File: config.mk
export PLATFORM = ihp-sg13g2
export DESIGN_NAME = deser_flex
export DESIGN_NICKNAME = d
export VERILOG_FILES = /design/src/rtl/deser_flex_pkg.sv /design/src/rtl/deser_out_slot.sv /design/src/rtl/deser_flex.sv
export SDC_FILE = /design/constraint.sdc
export NUM_CORES = 1
export LEC_CHECK = 0
export ABC_AREA = 1
export BUFFER_PORTS_ARGS = -buffer_cell sg13g2_buf_2
export CAP_MARGIN = 20
export CORE_MARGIN = 20
export CORE_UTILIZATION = 60
export CTS_BUF_LIST = sg13g2_buf_2 sg13g2_buf_4 sg13g2_buf_8
export CTS_CLUSTER_DIAMETER = 200
export DETAILED_ROUTE_END_ITERATION = 8
export PLACE_DENSITY = 0.82
export SKIP_LAST_GASP = 1
export SYNTH_ARGS = -nofsm -noshare
export SYNTH_HDL_FRONTEND = slang
export SYNTH_SLANG_ARGS = --single-unit
File: constraint.sdc
create_clock -name clk_i -period 1.85 [get_ports clk_i]
set_input_delay 0.37 -clock clk_i [delete_from_list [all_inputs] [get_ports clk_i]]
set_output_delay 0.37 -clock clk_i [all_outputs]
set_load 0.01 [all_outputs]
File: src/rtl/deser_flex_pkg.sv
// Shared types and helpers for the flexible serial-to-parallel converter.
package deser_flex_pkg;

  typedef enum logic [0:0] {
    ST_ACC  = 1'b0,
    ST_HOLD = 1'b1
  } state_e;

  // Accumulator position for the bit arriving when cnt bits are already stored.
  function automatic int unsigned bit_index(input int unsigned cnt,
                                            input int unsigned data_w,
                                            input bit          msb_first);
    return msb_first ? (data_w - 1 - cnt) : cnt;
  endfunction

endpackage

File: src/rtl/deser_out_slot.sv
// One-entry valid/ready output register holding a finished word and its bit count.
module deser_out_slot #(
  parameter int unsigned DATA_W = 16,
  parameter int unsigned LEN_W  = 5
) (
  input  logic              i_clk,
  input  logic              i_arst_n,
  input  logic              i_load,
  input  logic [DATA_W-1:0] i_data,
  input  logic [LEN_W-1:0]  i_len,
  input  logic              i_ready,
  output logic [DATA_W-1:0] o_data,
  output logic [LEN_W-1:0]  o_len,
  output logic              o_val,
  output logic              o_slot_free_c
);

  logic [DATA_W-1:0] r_data;
  logic [LEN_W-1:0]  r_len;
  logic              r_val;

  // A word popped this cycle frees the slot for a same-cycle reload.
  assign o_slot_free_c = !r_val || i_ready;

  always_ff @(posedge i_clk or negedge i_arst_n) begin
    if (!i_arst_n) begin
      r_data <= '0;
      r_len  <= '0;
      r_val  <= 1'b0;
    end else if (i_load) begin
      r_data <= i_data;
      r_len  <= i_len;
      r_val  <= 1'b1;
    end else if (i_ready) begin
      r_val  <= 1'b0;
    end
  end

  assign o_data = r_data;
  assign o_len  = r_len;
  assign o_val  = r_val;

endmodule

File: src/rtl/deser_flex.sv
// Parametrised deserializer: packs accepted serial bits into DATA_W words, supports flush and output backpressure.
module deser_flex
  import deser_flex_pkg::*;
#(
  parameter int unsigned DATA_W    = 16,
  parameter bit          MSB_FIRST = 1'b1,
  localparam int unsigned LEN_W    = $clog2(DATA_W + 1)
) (
  input  logic              clk_i,
  input  logic              arst_n_i,
  input  logic              data_i,
  input  logic              data_val_i,
  output logic              data_ready_o,
  input  logic              flush_i,
  output logic [DATA_W-1:0] deser_data_o,
  output logic [LEN_W-1:0]  deser_len_o,
  output logic              deser_data_val_o,
  input  logic              deser_ready_i
);

  localparam int unsigned IDX_W = $clog2(DATA_W);

  state_e            r_state;
  logic [DATA_W-1:0] r_acc;
  logic [LEN_W-1:0]  r_cnt;
  logic              r_ready;

  logic              w_accept;
  logic [IDX_W-1:0]  w_idx;
  logic [DATA_W-1:0] w_acc_new;
  logic [LEN_W-1:0]  w_cnt_eff;
  logic              w_close;
  logic              w_slot_free;
  logic              w_load;
  logic [DATA_W-1:0] w_load_data;
  logic [LEN_W-1:0]  w_load_len;

  // Word/count as they stand including a bit accepted this cycle, and the close decision.
  always_comb begin
    w_accept    = data_val_i && r_ready;
    w_idx       = IDX_W'(bit_index(32'(r_cnt), DATA_W, MSB_FIRST));
    w_acc_new   = r_acc;
    if (w_accept) begin
      w_acc_new[w_idx] = data_i;
    end
    w_cnt_eff   = r_cnt + LEN_W'(w_accept);
    w_close     = (r_state == ST_ACC) &&
                  ((w_accept && (w_cnt_eff == LEN_W'(DATA_W))) ||
                   (flush_i && (w_cnt_eff != '0)));
    w_load      = w_slot_free && (w_close || (r_state == ST_HOLD));
    w_load_data = (r_state == ST_HOLD) ? r_acc : w_acc_new;
    w_load_len  = (r_state == ST_HOLD) ? r_cnt : w_cnt_eff;
  end

  // Collect bits; park a closed word in the accumulator while the output slot is busy.
  always_ff @(posedge clk_i or negedge arst_n_i) begin
    if (!arst_n_i) begin
      r_state <= ST_ACC;
      r_acc   <= '0;
      r_cnt   <= '0;
      r_ready <= 1'b0;
    end else begin
      case (r_state)
        ST_ACC: begin
          r_ready <= 1'b1;
          if (w_close) begin
            if (w_slot_free) begin
              r_acc <= '0;
              r_cnt <= '0;
            end else begin
              r_acc   <= w_acc_new;
              r_cnt   <= w_cnt_eff;
              r_state <= ST_HOLD;
              r_ready <= 1'b0;
            end
          end else if (w_accept) begin
            r_acc <= w_acc_new;
            r_cnt <= w_cnt_eff;
          end
        end
        ST_HOLD: begin
          if (w_slot_free) begin
            r_acc   <= '0;
            r_cnt   <= '0;
            r_state <= ST_ACC;
            r_ready <= 1'b1;
          end
        end
        default: begin
          r_state <= ST_ACC;
          r_ready <= 1'b0;
        end
      endcase
    end
  end

  assign data_ready_o = r_ready;

  deser_out_slot #(
    .DATA_W (DATA_W),
    .LEN_W  (LEN_W)
  ) u_out_slot (
    .i_clk         (clk_i),
    .i_arst_n      (arst_n_i),
    .i_load        (w_load),
    .i_data        (w_load_data),
    .i_len         (w_load_len),
    .i_ready       (deser_ready_i),
    .o_data        (deser_data_o),
    .o_len         (deser_len_o),
    .o_val         (deser_data_val_o),
    .o_slot_free_c (w_slot_free)
  );

endmodule

After elaboration in Yosys (flattened, before gate mapping)
Index checks and enable logic that the tools add are counted.
{"block": "word_totals", "regBits": 45, "out_inout_bits": 23, "word_cells": 53}
{"block": "classes", "add_sub_neg": 2, "n_lt_le_gt_ge": 2, "n_eq_ne": 3, "n_mux": 25, "bitwise_logic": 1, "n_reduce_logical": 13}
{"operator": "16-bit 2-to-1 mux", "n": 6}
{"operator": "16-bit one-hot mux with 2 select lines", "n": 1}
{"operator": "5-bit 2-to-1 mux", "n": 5}
{"operator": "16-bit bitwise mux", "n": 1}
{"operator": "5-bit one-hot mux with 2 select lines", "n": 1}
{"operator": "1-bit 2-to-1 mux", "n": 8}
{"operator": "1-bit logical AND", "n": 6}
{"operator": "5-bit by 1-bit adder with 5-bit output", "n": 1}
{"operator": "5-bit == test, second input constant", "n": 1}
{"operator": "4-bit by 5-bit less-than comparator with 1-bit output, second input constant", "n": 1}
{"operator": "5-bit nonzero test", "n": 1}
{"operator": "1-bit demux with 4-bit select", "n": 1}
{"operator": "4-bit by 1-bit greater-or-equal comparator with 1-bit output, second input constant", "n": 1}
{"operator": "1-bit one-hot mux with 2 select lines", "n": 2}
{"operator": "4-bit subtractor, first input constant", "n": 1}
{"operator": "1-bit logical OR", "n": 3}
{"operator": "3-bit inequality test, second input constant", "n": 1}
{"operator": "2-bit by 1-bit inequality test with 1-bit output, second input constant", "n": 1}
{"operator": "2-bit AND reduction", "n": 1}
{"operator": "2-bit nonzero test", "n": 1}
{"operator": "1-bit zero test", "n": 1}
{"operator": "1-bit NOT", "n": 1}

Depth between registers and ports, before layout
Gate-level depths: netlist of the first run.
{"block": "depth", "word_depth": 10, "mapped_depth": 13, "depth_no_buf": 11}

Cells and area by module
From an unflattened synthesis of the first run, not the netlist that was laid out.
{"block": "hier_totals", "cells_unflattened": 371, "area_unflattened_um2": 5348.9}
{"module": "deser_flex", "n_inst": 1, "cells_each": 278, "area_per_inst_um2": 3500.0, "seq_area_each_um2": 1126.7}
{"module": "deser_out_slot", "n_inst": 1, "cells_each": 93, "area_per_inst_um2": 1848.9, "seq_area_each_um2": 1077.8}

Worst setup path after synthesis of the first run
Ideal clock, no wire load.
{"block": "synth_path", "kind": "input to register", "from": "input port data_val_i", "to": "register r_cnt[1]", "setup_ps": 117, "t_arrival_ps": 1338, "t_required_ps": 1733, "path_slack_ps": 395, "stages": 12, "path_cell_list": "nand2_2 -> nor3_2 -> nand2_2 -> nand2_2 -> nand3_1 -> nand2_2 -> nand3_1 -> buf_2 -> nand2_2 -> buf_8 -> nand2_2 -> nand2_1"}
{"block": "synth_between", "elab_chain_cells": 8, "elab_cells_between_ends": 14, "cone_classes": "add/sub (1); eq/ne (2); mux (4); reduce/logical (7)"}
{"item": "start, declared", "line_no": "deser_flex.sv:12", "text": "input logic data_val_i,"}
{"item": "1-bit logical AND (*)", "line_no": "deser_flex.sv:40", "text": "w_accept = data_val_i && r_ready;"}
{"item": "5-bit by 1-bit adder with 5-bit output", "line_no": "deser_flex.sv:46", "text": "w_cnt_eff = r_cnt + LEN_W'(w_accept);"}
{"item": "5-bit == test or 5-bit nonzero test (tied branches)", "line_no": "deser_flex.sv:48, deser_flex.sv:49"}
{"item": "1-bit logical AND (on tied branches)", "line_no": "deser_flex.sv:48, deser_flex.sv:49"}
{"item": "1-bit logical OR", "line_no": "deser_flex.sv:48", "text": "((w_accept && (w_cnt_eff == LEN_W'(DATA_W))) ||"}
{"item": "1-bit logical AND", "line_no": "deser_flex.sv:47", "text": "w_close = (r_state == ST_ACC) &&"}
{"item": "5-bit 2-to-1 mux or 3-bit inequality test (tied branches)"}
{"item": "5-bit one-hot mux with 2 select lines or 2-bit AND reduction (tied branches)"}
{"item": "end signal, assigned", "line_no": "deser_flex.sv:72", "text": "r_cnt <= w_cnt_eff;"}
{"item": "end signal, assigned", "line_no": "deser_flex.sv:78", "text": "r_cnt <= w_cnt_eff;"}
{"item": "end, declared", "line_no": "deser_flex.sv:25", "text": "logic [LEN_W-1:0] r_cnt;"}
Every way passes the cells marked *; elsewhere a longest branch is shown, timed or not. The select of a mux whose other input is x is not followed.
A chain may end at the register's enable or synchronous reset.

Worst setup path in the final report of the first run
{"block": "layout_path", "from": "register r_cnt[0]", "to": "register r_acc[6]"}
{"block": "layout_between", "elab_chain_cells": 10, "elab_cells_between_ends": 21, "cone_classes": "add/sub (2); order compare (2); eq/ne (2); mux (8); reduce/logical (7)"}
{"item": "4-bit subtractor", "line_no": "deser_flex_pkg.sv:13", "text": "return msb_first ? (data_w - 1 - cnt) : cnt;"}
{"item": "4-bit by 5-bit less-than comparator with 1-bit output (not written as such) or 4-bit by 1-bit greater-or-equal comparator with 1-bit output (tied branches)", "line_no": "deser_flex.sv:44", "text": "w_acc_new[w_idx] = data_i;"}
{"item": "1-bit logical AND (not written as such)", "line_no": "deser_flex.sv:44"}
{"item": "1-bit 2-to-1 mux (not written as such)", "line_no": "deser_flex.sv:44"}
{"item": "1-bit demux with 4-bit select", "line_no": "deser_flex.sv:44"}
{"item": "16-bit bitwise mux", "line_no": "deser_flex.sv:44"}
{"item": "16-bit 2-to-1 mux", "line_no": "deser_flex.sv:43", "text": "if (w_accept) begin"}
{"item": "16-bit 2-to-1 mux (on tied branches)", "line_no": "deser_flex.sv:76, deser_flex.sv:67"}
{"item": "16-bit 2-to-1 mux", "line_no": "deser_flex.sv:66", "text": "if (w_close) begin"}
{"item": "16-bit one-hot mux with 2 select lines", "line_no": "deser_flex.sv:63", "text": "case (r_state)"}
{"item": "end signal, assigned", "line_no": "deser_flex.sv:71", "text": "r_acc <= w_acc_new;"}
{"item": "end signal, assigned", "line_no": "deser_flex.sv:77", "text": "r_acc <= w_acc_new;"}
{"item": "end, declared", "line_no": "deser_flex.sv:24", "text": "logic [DATA_W-1:0] r_acc;"}
Parallel ways exist; a longest one is shown, timed or not. The select of a mux whose other input is x is not followed.

==> results of run 1 <==
==> worst max-delay path by stage <==
stage / startpoint / to / slack [ns] / cells after the start
CTS: r_cnt[0] / r_acc[6] / 0.18 / 12
finish: r_cnt[0] / r_acc[6] / 0.14 / 12
global route: r_cnt[0] / r_acc[11] / 0.02 / 12
floorplan: data_val_i / r_cnt[1] / 0.39 / 12
detailed placement: data_val_i / r_acc[6] / 0.01 / 13
global placement: data_val_i / r_acc[5] / 0.08 / 13
==> layout make-up <==
| class | instances | area (um2) | area share (%) |
|---|---|---|---|
| Clock buffer | 9 | 130.6 | 2.497 |
| Clock inverter | 3 | 16.33 | 0.3121 |
| Inverter | 16 | 88.91 | 1.699 |
| Multi-Input combinational cell | 248 | 2243 | 42.86 |
| Sequential cell | 45 | 2205 | 42.13 |
| Timing Repair Buffer | 62 | 549.8 | 10.51 |
==> flip-flops by register name (all words and copies together) (netlist names) <==
register	count
data_ready_o	1
u_out_slot.o_data	16
r_state	1
r_acc	16
u_out_slot.o_len	5
r_cnt	5
u_out_slot.o_val	1
==> synthesized netlist by cell type, drive strengths merged <==
| master | n | share of area (%) |
|---|---|---|
| a21oi | 39 | 7.5 |
| and3 | 8 | 2.1 |
| nand2 | 90 | 16 |
| nor4 | 1 | 0.23 |
| buf | 19 | 4.3 |
| dfrbpq | 45 | 47 |
| nor2 | 8 | 1.2 |
| xnor2 | 1 | 0.31 |
| nand2b | 1 | 0.19 |
| nor2b | 24 | 4.6 |
| nand3 | 28 | 5.4 |
| inv | 16 | 1.9 |
| o21ai | 24 | 4.6 |
| nor3 | 24 | 5.2 |
==> per-layer routing <==
metal | part of all wire [%] | GRT usage [%] | vias to the layer above
Metal1 | - | - | 1238
Metal2 | 52 | 18.83 | 1059
Metal3 | 44 | 12.31 | 60
Metal4 | 3.6 | 0 | 2
Metal5 | 0.22 | 0 | -
==> logic make-up after synthesis <==
| logic type | Yosys count | synth area share [%] |
|---|---|---|
| AO/OA/AOI/OAI | 63 | 12.06 |
| XOR/XNOR | 1 | 0.3063 |
| buffers and inverters | 35 | 6.164 |
| flip-flops | 45 | 46.52 |
| AND/OR/NAND/NOR | 184 | 34.95 |
==> through the flow <==
step	utilization, %	area (um2)
after CTS	70.92	5209
final	71.25	5233
after global placement	68.92	5062
after detailed placement	68.92	5062
after global routing	71.25	5233
after floorplan	-	4739
==> where the power goes <==
group	internal [mW]	total, mW	switching, mW
logic	0.367	0.993	0.627
clock network	0.184	0.402	0.218
registers	1.60	1.71	0.110
==> worst max-delay path: stages (launching register included) <==
cell      delay [ns]
dfrbpq_1        0.28
inv_1           0.11
nor3_2          0.17
buf_2           0.14
xnor2_1         0.08
nor2_1          0.07
nand3_1         0.09
nand2_2         0.05
nand3_1         0.11
buf_1           0.16
buf_1           0.18
nand3_1         0.08
nand2_1         0.06
==> repair_timing <==
item,4_1_cts,5_1_grt
endpoints found under the setup margin,0,1
setup buffers,0,3
hold buffers,0,0
==> results by group, run 1 <==
Status
  • Status: complete, no violations

Pwr
  • Peak supply drop: 6099 uV
  • Pwr dens: 593.2 nW/um2
  • Design Power: 3.104 mW
  • Lkg Pwr: 160.3 nW

Worst hold path
  • Hold_sp: u_out_slot.o_data[0]
  • Hold-critical path depth: 2
  • Worst Hold End: u_out_slot.o_data[0]
  • Hold Crit Class: reg -> reg

Worst setup path
  • Worst endpoint data arrival time: 1.83 ns
  • Worst r2r dst: r_acc[6]
  • Flop-to-flop setup slack: 0.14 ns
  • Max FO, Critical Path: 8
  • R2R depth: 12
  • Crit end category: register
  • Reg-to-Reg Start: r_cnt[0]
  • Critical Path Source Type: register
  • CP Class: reg -> reg
  • Critical Path RT: 1.97 ns

Global route
  • GRT Total Usage: 7.595%
  • Initial antenna violation count: 0
  • Vias in the first global route: 2334
  • Largest net degree at the start of global routing: 9
  • Overflow after GRT: 0
  • First-pass GRT wire length: 14070 um

Place
  • HPWL Detailed: 6608 um
  • Post-Place Cells: 368
  • PortBufs: 28
  • Pre-CTS WS: 0.01487 ns
  • RD Place Congestion: 0.4671

Die
  • Die Height: 128.9 um
  • Taps Inserted: 0
  • Die Area: 16610 um2
  • Io pins: 29
  • Initial Util: 64.53%
  • Area of the core: 7345 um2
  • Die Wd: 128.9 um
  • Row count: 22

Clock tree
  • CTS root buf: buf_4
  • CTS Buf Count: 9
  • Post-cts resize count: 0
  • CTS tree: done
  • Clock tree buffer depth: 2
  • Worst-Skew Late Latency: 0.23 ns
  • H-Tree Depth: 3
  • CTS Sinks: 45
  • Clock transition at path regs: 0.05 ns

STA
  • Slew headroom: 88.67%
  • Worst clock skew: 0.004655 ns
  • WHS: 0.2914 ns
  • Slew Limit Fails: 0
  • Shortest period the worst path allows: 1.710 ns
  • Fmax: 584.6 MHz
  • Final count of hold timing violations: 0
  • Max-fanout violation count: 0
  • Worst setup margin: 0.1395 ns
  • Setup-failing EPs final: 0
  • RSZ-0062 raised after global routing: no
  • Period utilization: 92.46%
  • Fin Setup TNS: 0 ns
  • Worst-Margin Slew: 0.2840 ns

Synth
  • Synth Net Count: 334
  • Post-synth design cell area: 4739 um2
  • Gate count after technology mapping: 328
  • Distinct cells, synth: 20
  • Synthesized area per cell: 14.45 um2
  • Register area share after synthesis: 46.52%
  • Register bit total from synthesis: 45
  • Synth warn: 1

Detailed routing
  • WL/cell: 22.81 um
  • Routed length on Metal2: 4534 um
  • 1st-iter DRT viols: 110
  • Vias: 2359
  • Post-route ant nets: 0
  • Vias per std cell: 6.159
  • Metal3 WL: 3869 um
  • Remaining routing DRC violations: 0
  • DR WL Metal4: 314 um
  • First drt pass iteration count: 4
  • Routed WL: 8737 um

Layout
  • Fin nets: 388
  • Antenna diode count: 0
  • Layout cell share with drive strength beyond 1: 20.63%
  • Most common cell after layout, fill and taps aside: nand2_1
  • Post-Layout Cell Count: 383
  • Layout fillers: 351
  • Synth-to-layout area growth: 10.41%
  • Most frequent cells in the layout: nand2_1 (61), dfrbpq_1 (45), a21oi_1 (39)

Run
  • # Max-Cap Violations: 0
No activity file was read; power rests on OpenSTA's default activity.
==> run 2, diff against run 1 <==
--- a/config.mk
+++ b/config.mk
@@ -5,7 +5,6 @@
 export SDC_FILE = /design/constraint.sdc
 export NUM_CORES = 1
 export LEC_CHECK = 0
-export ABC_AREA = 1
 export BUFFER_PORTS_ARGS = -buffer_cell sg13g2_buf_2
 export CAP_MARGIN = 20
 export CORE_MARGIN = 20
@@ -15,6 +14,7 @@
 export DETAILED_ROUTE_END_ITERATION = 8
 export PLACE_DENSITY = 0.82
 export SKIP_LAST_GASP = 1
+export SLEW_MARGIN = 0
 export SYNTH_ARGS = -nofsm -noshare
 export SYNTH_HDL_FRONTEND = slang
 export SYNTH_SLANG_ARGS = --single-unit
==> results by group, run 2 <==
Worst setup path
  • Reg-to-Reg Start: data_ready_o
  • R2R depth: 7 (-5)
  • Flop-to-flop setup slack: 0.28 ns (+0.14 ns)
  • Max FO, Critical Path: 8 (unchanged)
  • Worst r2r dst: r_acc[4]
  • CP Class: reg -> reg
  • Crit end category: register
  • Worst endpoint data arrival time: 1.67 ns (-0.16 ns)
  • Critical Path Source Type: register
  • Setup crit end: r_acc[4]
  • Critical Path RT: 1.95 ns (-0.02 ns)
  • Worst Setup SP: data_ready_o

Run
  • # Max-Cap Violations: 0 (unchanged)

Clock tree
  • CTS Sinks: 45 (unchanged)
  • Post-cts resize count: 0 (unchanged)
  • Clock tree buffer depth: 2 (unchanged)
  • CTS tree: done
  • Post-CTS Setup Repair Bufs: 0 (unchanged)
  • Clock transition at path regs: 0.04 ns (about the same)
  • CTS Hold Buffers Added: 0 (unchanged)
  • Worst-Skew Late Latency: 0.23 ns (about the same)
  • CTS Buf Count: 9 (unchanged)
  • H-Tree Depth: 3 (unchanged)
  • CTS root buf: buf_4

STA
  • Shortest period the worst path allows: 1.572 ns (-0.1384 ns)
  • RSZ-0062 raised after global routing: no
  • Fmax: 636.1 MHz (+8.8%)
  • Worst clock skew: 0.005074 ns (+0.0004189 ns)
  • Max-fanout violation count: 0 (unchanged)
  • Period utilization: 84.98% (-7.5 points)
  • Slew headroom: 86.80% (-1.9 points)
  • Slew Limit Fails: 0 (unchanged)
  • Setup-failing EPs final: 0 (unchanged)
  • Worst-Margin Slew: 0.3311 ns (+0.04707 ns)
  • Fin Setup TNS: 0 ns (unchanged)
  • Final count of hold timing violations: 0 (unchanged)

Detailed routing
  • Remaining routing DRC violations: 0 (unchanged)
  • Vias: 2065 (-12%)
  • Routed WL: 8127 um (-7.0%)
  • 1st-iter DRT viols: 113 (+2.7%)
  • Vias per std cell: 6.354 (+3.2%)
  • WL/cell: 25.01 um (+9.6%)
  • First drt pass iteration count: 4 (unchanged)
  • Post-route ant nets: 0 (unchanged)

Synth
  • Register bit total from synthesis: 45 (unchanged)
  • Register area share after synthesis: 47.76% (+1.2 points)
  • Synth Net Count: 272 (-19%)
  • Post-synth design cell area: 4616 um2 (-2.6%)
  • Top-area cell type share of the netlist area: 47.76% (+1.2 points)
  • Count leader, synth: dfrbpq_1
  • Distinct cells, synth: 29 (+45%)
  • Top_reg_cell synth: dfrbpq_1
  • Gate count after technology mapping: 266 (-19%)
  • Synthesized area per cell: 17.35 um2 (+20%)
  • Synth cell count leaders: dfrbpq_1 (45), mux2_1 (35), nand2_1 (25), o21ai_1 (21), nor2_1 (19)
  • Synth warn: 1 (unchanged)
  • Yosys top cell by area: dfrbpq_1
  • Top post-synthesis cells by area: dfrbpq_1 (48%), mux2_1 (14%), o21ai_1 (4.1%)

Layout
  • Most common cell after layout, fill and taps aside: dfrbpq_1
  • Layout fillers: 338 (-3.7%)
  • Fin nets: 330 (-15%)
  • Antenna diode count: 0 (unchanged)
  • Synth-to-layout area growth: 10.18%
  • Layout cell share with drive strength beyond 1: 12.62% (-8.0 points)
  • Most frequent cells in the layout: dfrbpq_1 (45), mux2_1 (35), buf_1 (33)
  • Post-Layout Cell Count: 325 (-15%)

Global route
  • Vias in the first global route: 2119 (-9.2%)
  • First-pass GRT wire length: 13160 um (-6.4%)
  • Initial antenna violation count: 0 (unchanged)
  • Largest net degree at the start of global routing: 9 (unchanged)
  • GRT Total Usage: 7.233% (-0.36 points)
  • Overflow after GRT: 0 (unchanged)

Place
  • Post-Place Cells: 313 (-15%)
  • RD Place Congestion: 0.4785 (+2.4%)
  • PortBufs: 28 (unchanged)
  • HPWL Detailed: 6325 um (-4.3%)

Pwr
  • Peak supply drop: 5287 uV (-13%)
  • Pwr dens: 534.8 nW/um2 (-9.9%)
  • Lkg Pwr: 163.6 nW (+2.1%)

Die
  • Row count: 22 (unchanged)
  • Io pins: 29 (unchanged)
  • Area of the core: 7265 um2 (-1.1%)
  • Initial Util: 63.54% (-0.99 points)
  • Die Height: 127.7 um (-0.90%)
  • Taps Inserted: 0 (unchanged)
  • Die Wd: 127.7 um (-0.90%)
  • Die Area: 16310 um2 (-1.8%)

Status
  • Status: complete, no violations

Worst hold path
  • Hold Crit Class: reg -> reg
run 2: cell count changes after synthesis, sizes merged, moves of 5 or more:
cell | before | now
nand2 | 90 | 25
mux2 | 0 | 35
a21oi | 39 | 15
nand3 | 28 | 4
nor2b | 24 | 4
nor3 | 24 | 10
nand3b | 0 | 12
nor2 | 8 | 19
a21o | 0 | 7
and3 | 8 | 2
nand2b | 1 | 7
or4 | 0 | 6
and2 | 0 | 5
inv | 16 | 11
run 2: how the worst min path moves through the flow:
stage / from / end / slack, ns / cells after the start
after floorplan: r_acc[1] / r_acc[1] / 0.27 / 2
final: r_acc[7] / r_acc[7] / 0.30 / 2
after detailed placement: r_acc[7] / r_acc[7] / 0.29 / 2
after CTS: r_acc[7] / r_acc[7] / 0.30 / 2
after global placement: r_acc[10] / r_acc[10] / 0.29 / 2
after global routing: r_acc[7] / r_acc[7] / 0.33 / 2
run 2: worst max-delay path: stages, from the launching register on:
cell	delay (ns)
dfrbpq_1	0.26
nand4_1	0.17
o21ai_1	0.20
a221oi_1	0.14
buf_2	0.14
buf_1	0.14
or4_1	0.28
o21ai_1	0.11
run 2: area by class of cell:
cell class / instances / area, um2 / share of cell area (%)
Timing Repair Buffer: 65 / 529.8 / 10.42
Clock inverter: 3 / 16.33 / 0.3211
Sequential cell: 45 / 2205 / 43.35
Inverter: 11 / 59.88 / 1.177
Clock buffer: 9 / 130.6 / 2.569
Multi-Input combinational cell: 192 / 2145 / 42.17
run 2: cell families after synthesis:
family,count (synthesis),synth area share (%)
AOI/OAI and AO/OA,47,10.18
xor gates and xnor gates,2,0.6289
buffers and inverters,29,5.778
DFF,45,47.76
muxes,35,13.76
and+or+nand+nor,108,21.89
run 2: layer usage:
| metal | GRT usage (%) | wire (um) | up-vias |
|---|---|---|---|
| Metal1 | - | - | 1091 |
| Metal2 | 18.45 | 4210 | 918 |
| Metal3 | 10.95 | 3617 | 56 |
| Metal4 | 0.5280 | 300 | 0 |
| Metal5 | 0 | 0 | - |
run 2: per-stage QoR:
| step | setup WS (ns) | utilization (%) | cell area [um2] | hold slack (ns) | total power [mW] |
|---|---|---|---|---|---|
| after floorplan | 0.3584 | - | 4616 | 0.2736 | 2.153 |
| after global placement | 0.2276 | 67.98 | 4939 | 0.2863 | 2.316 |
| after detailed placement | 0.1403 | 67.98 | 4939 | 0.2918 | 2.340 |
| after CTS | 0.3008 | 70.01 | 5086 | 0.3041 | 2.729 |
| after global routing | 0.1892 | 70.01 | 5086 | 0.3254 | 2.855 |
| final | 0.2779 | 70.01 | 5086 | 0.3022 | 2.720 |
run 2: power breakdown:
part	internal [mW]	switching (mW)	total [mW]
Clock	0.184	0.211	0.394
Combinational	0.354	0.414	0.769
Sequential	1.49	0.0644	1.56
==> run 3, diff against run 2 <==
--- a/config.mk
+++ b/config.mk
@@ -5,6 +5,7 @@
 export SDC_FILE = /design/constraint.sdc
 export NUM_CORES = 1
 export LEC_CHECK = 0
+export ABC_AREA = 1
 export BUFFER_PORTS_ARGS = -buffer_cell sg13g2_buf_2
 export CAP_MARGIN = 20
 export CORE_MARGIN = 20
==> constraint.sdc (replaced) <==
create_clock -name clk_i -period 1.56 [get_ports clk_i]
set_input_delay 0.312 -clock clk_i [delete_from_list [all_inputs] [get_ports clk_i]]
set_output_delay 0.312 -clock clk_i [all_outputs]
set_load 0.01 [all_outputs]
==> results by group, run 3 (synthesis results as in run 1) <==
Status
  • Status: complete, no violations

Die
  • Taps Inserted: 0 (unchanged)
  • Die Wd: 128.9 um (+0.91%)
  • Initial Util: 64.53% (+0.99 points)
  • Area of the core: 7345 um2 (+1.1%)
  • Io pins: 29 (unchanged)
  • Die Area: 16610 um2 (+1.8%)
  • Die Height: 128.9 um (+0.91%)
  • Row count: 22 (unchanged)

Clock tree
  • CTS Sinks: 45 (unchanged)
  • CTS root buf: buf_4
  • CTS Buf Count: 9 (unchanged)
  • Worst-Skew Late Latency: 0.23 ns (about the same)
  • Clock tree buffer depth: 2 (unchanged)
  • H-Tree Depth: 3 (unchanged)
  • Clock transition at path regs: 0.05 ns (about the same)
  • CTS tree: done

Run
  • # Max-Cap Violations: 0 (unchanged)

Pwr
  • Peak supply drop: 6828 uV (+29%)
  • Lkg Pwr: 148.5 nW (-9.2%)
  • Pwr dens: 699.9 nW/um2 (+31%)

Layout
  • Antenna diode count: 0 (unchanged)
  • Fin nets: 404 (+22%)
  • Layout cell share with drive strength beyond 1: 23.06% (+10 points)
  • Most frequent cells in the layout: nand2_1 (61), dfrbpq_1 (44), a21oi_1 (39)
  • Synth-to-layout area growth: 14.20%
  • Most common cell after layout, fill and taps aside: nand2_1
  • Core Util, Final: 73.69% (+3.7 points)
  • Layout fillers: 343 (+1.5%)

Worst setup path
  • Crit end category: register
  • Worst endpoint data arrival time: 1.54 ns (-0.13 ns)
  • R2R depth: 12 (+5)
  • CP max stage cell: dfrbpq_2
  • CP top delay family: simple AND/OR/NAND/NOR gates
  • CP Class: reg -> reg
  • Worst path most repeated cell: nand3_1
  • Critical Path Source Type: register
  • Critical Path RT: 1.67 ns (-0.28 ns)
  • Max FO, Critical Path: 8 (unchanged)
  • Reg-to-Reg Start: data_ready_o
  • Crit-path max cell delay: 0.21 ns (-0.07 ns)
  • Flop-to-flop setup slack: 0.13 ns (-0.15 ns)
  • Bufs and invs on worst path: 3 (+1)
  • Crit path cell chain: nand2_2 > nor3_2 > buf_1 > xnor2_1 > nor2_1 > nand3_1 > nand2_2 > nand3_1 > buf_2 > buf_8 > nand3_1 > nand2_1
  • Worst r2r dst: r_acc[11]

Worst hold path
  • Hold-critical path depth: 2 (unchanged)
  • Hold Crit Class: reg -> reg
  • Worst Hold End: u_out_slot.o_data[12]
  • Hold_sp: u_out_slot.o_data[12]

STA
  • Final count of hold timing violations: 0 (unchanged)
  • Slew Limit Fails: 0 (unchanged)
  • Period utilization: 91.49% (+6.5 points)
  • Slew headroom: 87.65% (+0.85 points)
  • Shortest period the worst path allows: 1.427 ns (-0.1448 ns)
  • Setup-failing EPs final: 0 (unchanged)
  • Worst clock skew: 0.007407 ns (+0.002333 ns)
  • Max-fanout violation count: 0 (unchanged)
  • Fmax: 700.6 MHz (+10%)
  • Worst setup margin: 0.1327 ns (-0.1452 ns)
  • WHS: 0.2904 ns (-0.01187 ns)
  • Worst-Margin Slew: 0.3097 ns (-0.02141 ns)

Detailed routing
  • WL/cell: 22.18 um (-11%)
  • Vias: 2414 (+17%)
  • First drt pass iteration count: 4 (unchanged)
  • Remaining routing DRC violations: 0 (unchanged)
  • 1st-iter DRT viols: 185 (+64%)
  • Vias per std cell: 6.050 (-4.8%)
  • Routed WL: 8849 um (+8.9%)
  • Post-route ant nets: 0 (unchanged)

Global route
  • Overflow after GRT: 0 (unchanged)
  • Largest net degree at the start of global routing: 9 (unchanged)
  • GRT Total Usage: 7.720% (+0.49 points)
  • Vias in the first global route: 2460 (+16%)
  • Initial antenna violation count: 0 (unchanged)
  • First-pass GRT wire length: 14490 um (+10%)

Place
  • Pre-CTS WS: 0.01186 ns (-0.1285 ns)
  • RD Place Congestion: 0.4718 (-1.4%)
  • HPWL Detailed: 6954 um (+10%)
  • PortBufs: 28 (unchanged)
[run 3: how the worst max path moves through the flow]
| stage | startpoint | to | slack (ns) | cells after the start |
|---|---|---|---|---|
| 3_3_place_gp | data_val_i | r_acc[5] | 0.07 | 12 |
| 6_report | data_ready_o | r_acc[11] | 0.13 | 12 |
| 4_1_cts | data_ready_o | u_out_slot.o_data[13] | 0.14 | 12 |
| 2_1_floorplan | data_val_i | r_cnt[1] | 0.16 | 12 |
| 3_5_place_dp | data_val_i | r_acc[11] | 0.01 | 12 |
| 5_1_grt | data_ready_o | u_out_slot.o_data[13] | -0.003 | 13 |
[run 3: what timing repair did]
action	4_1_cts	5_1_grt
setup endpoints to repair	0	13
endpoints found under the hold margin	0	0
resized for setup	0	2
setup buffers	0	2
hold buffers	0	0
[run 3: layout make-up]
type / count / area (um2) / area share (%)
clock buffers: 9 / 130.6 / 2.414
clock inverters: 3 / 16.33 / 0.3017
inverters: 16 / 88.91 / 1.643
multi-input cells: 248 / 2246 / 41.50
flip-flops and latches: 45 / 2206 / 40.76
repair buffers: 78 / 723.9 / 13.38
[run 3: power breakdown]
group | switching [mW] | internal, mW
clock | 0.257 | 0.218
sequential | 0.110 | 1.90
combinational | 0.784 | 0.522
[run 3: per-stage QoR]
stage | power, mW | setup TNS, ns | std cells | area [um2]
global route | 3.992 | -0.003471 | 399 | 5412
global placement | 3.271 | 0 | 385 | 5245
floorplan | 2.859 | 0 | 328 | 4739
CTS | 3.793 | 0 | 397 | 5392
finish | 3.788 | 0 | 399 | 5412
detailed placement | 3.322 | 0 | 385 | 5245
[run 3: worst reg2reg max path: cells and delay by family (launching register included)]
| kind | cells | stage delay [ns] |
|---|---|---|
| and+or+nand+nor | 8 | 0.69 |
| DFF | 1 | 0.21 |
| buffers and inverters | 3 | 0.34 |
| xor gates and xnor gates | 1 | 0.06 |
[run 3: metal layers]
metal | vias up | track usage [%] | routed length (um)
Metal1 | 1266 | - | -
Metal2 | 1090 | 19.63 | 4674
Metal3 | 58 | 12.04 | 3891
Metal4 | 0 | 0.1150 | 283
Metal5 | - | 0 | 0
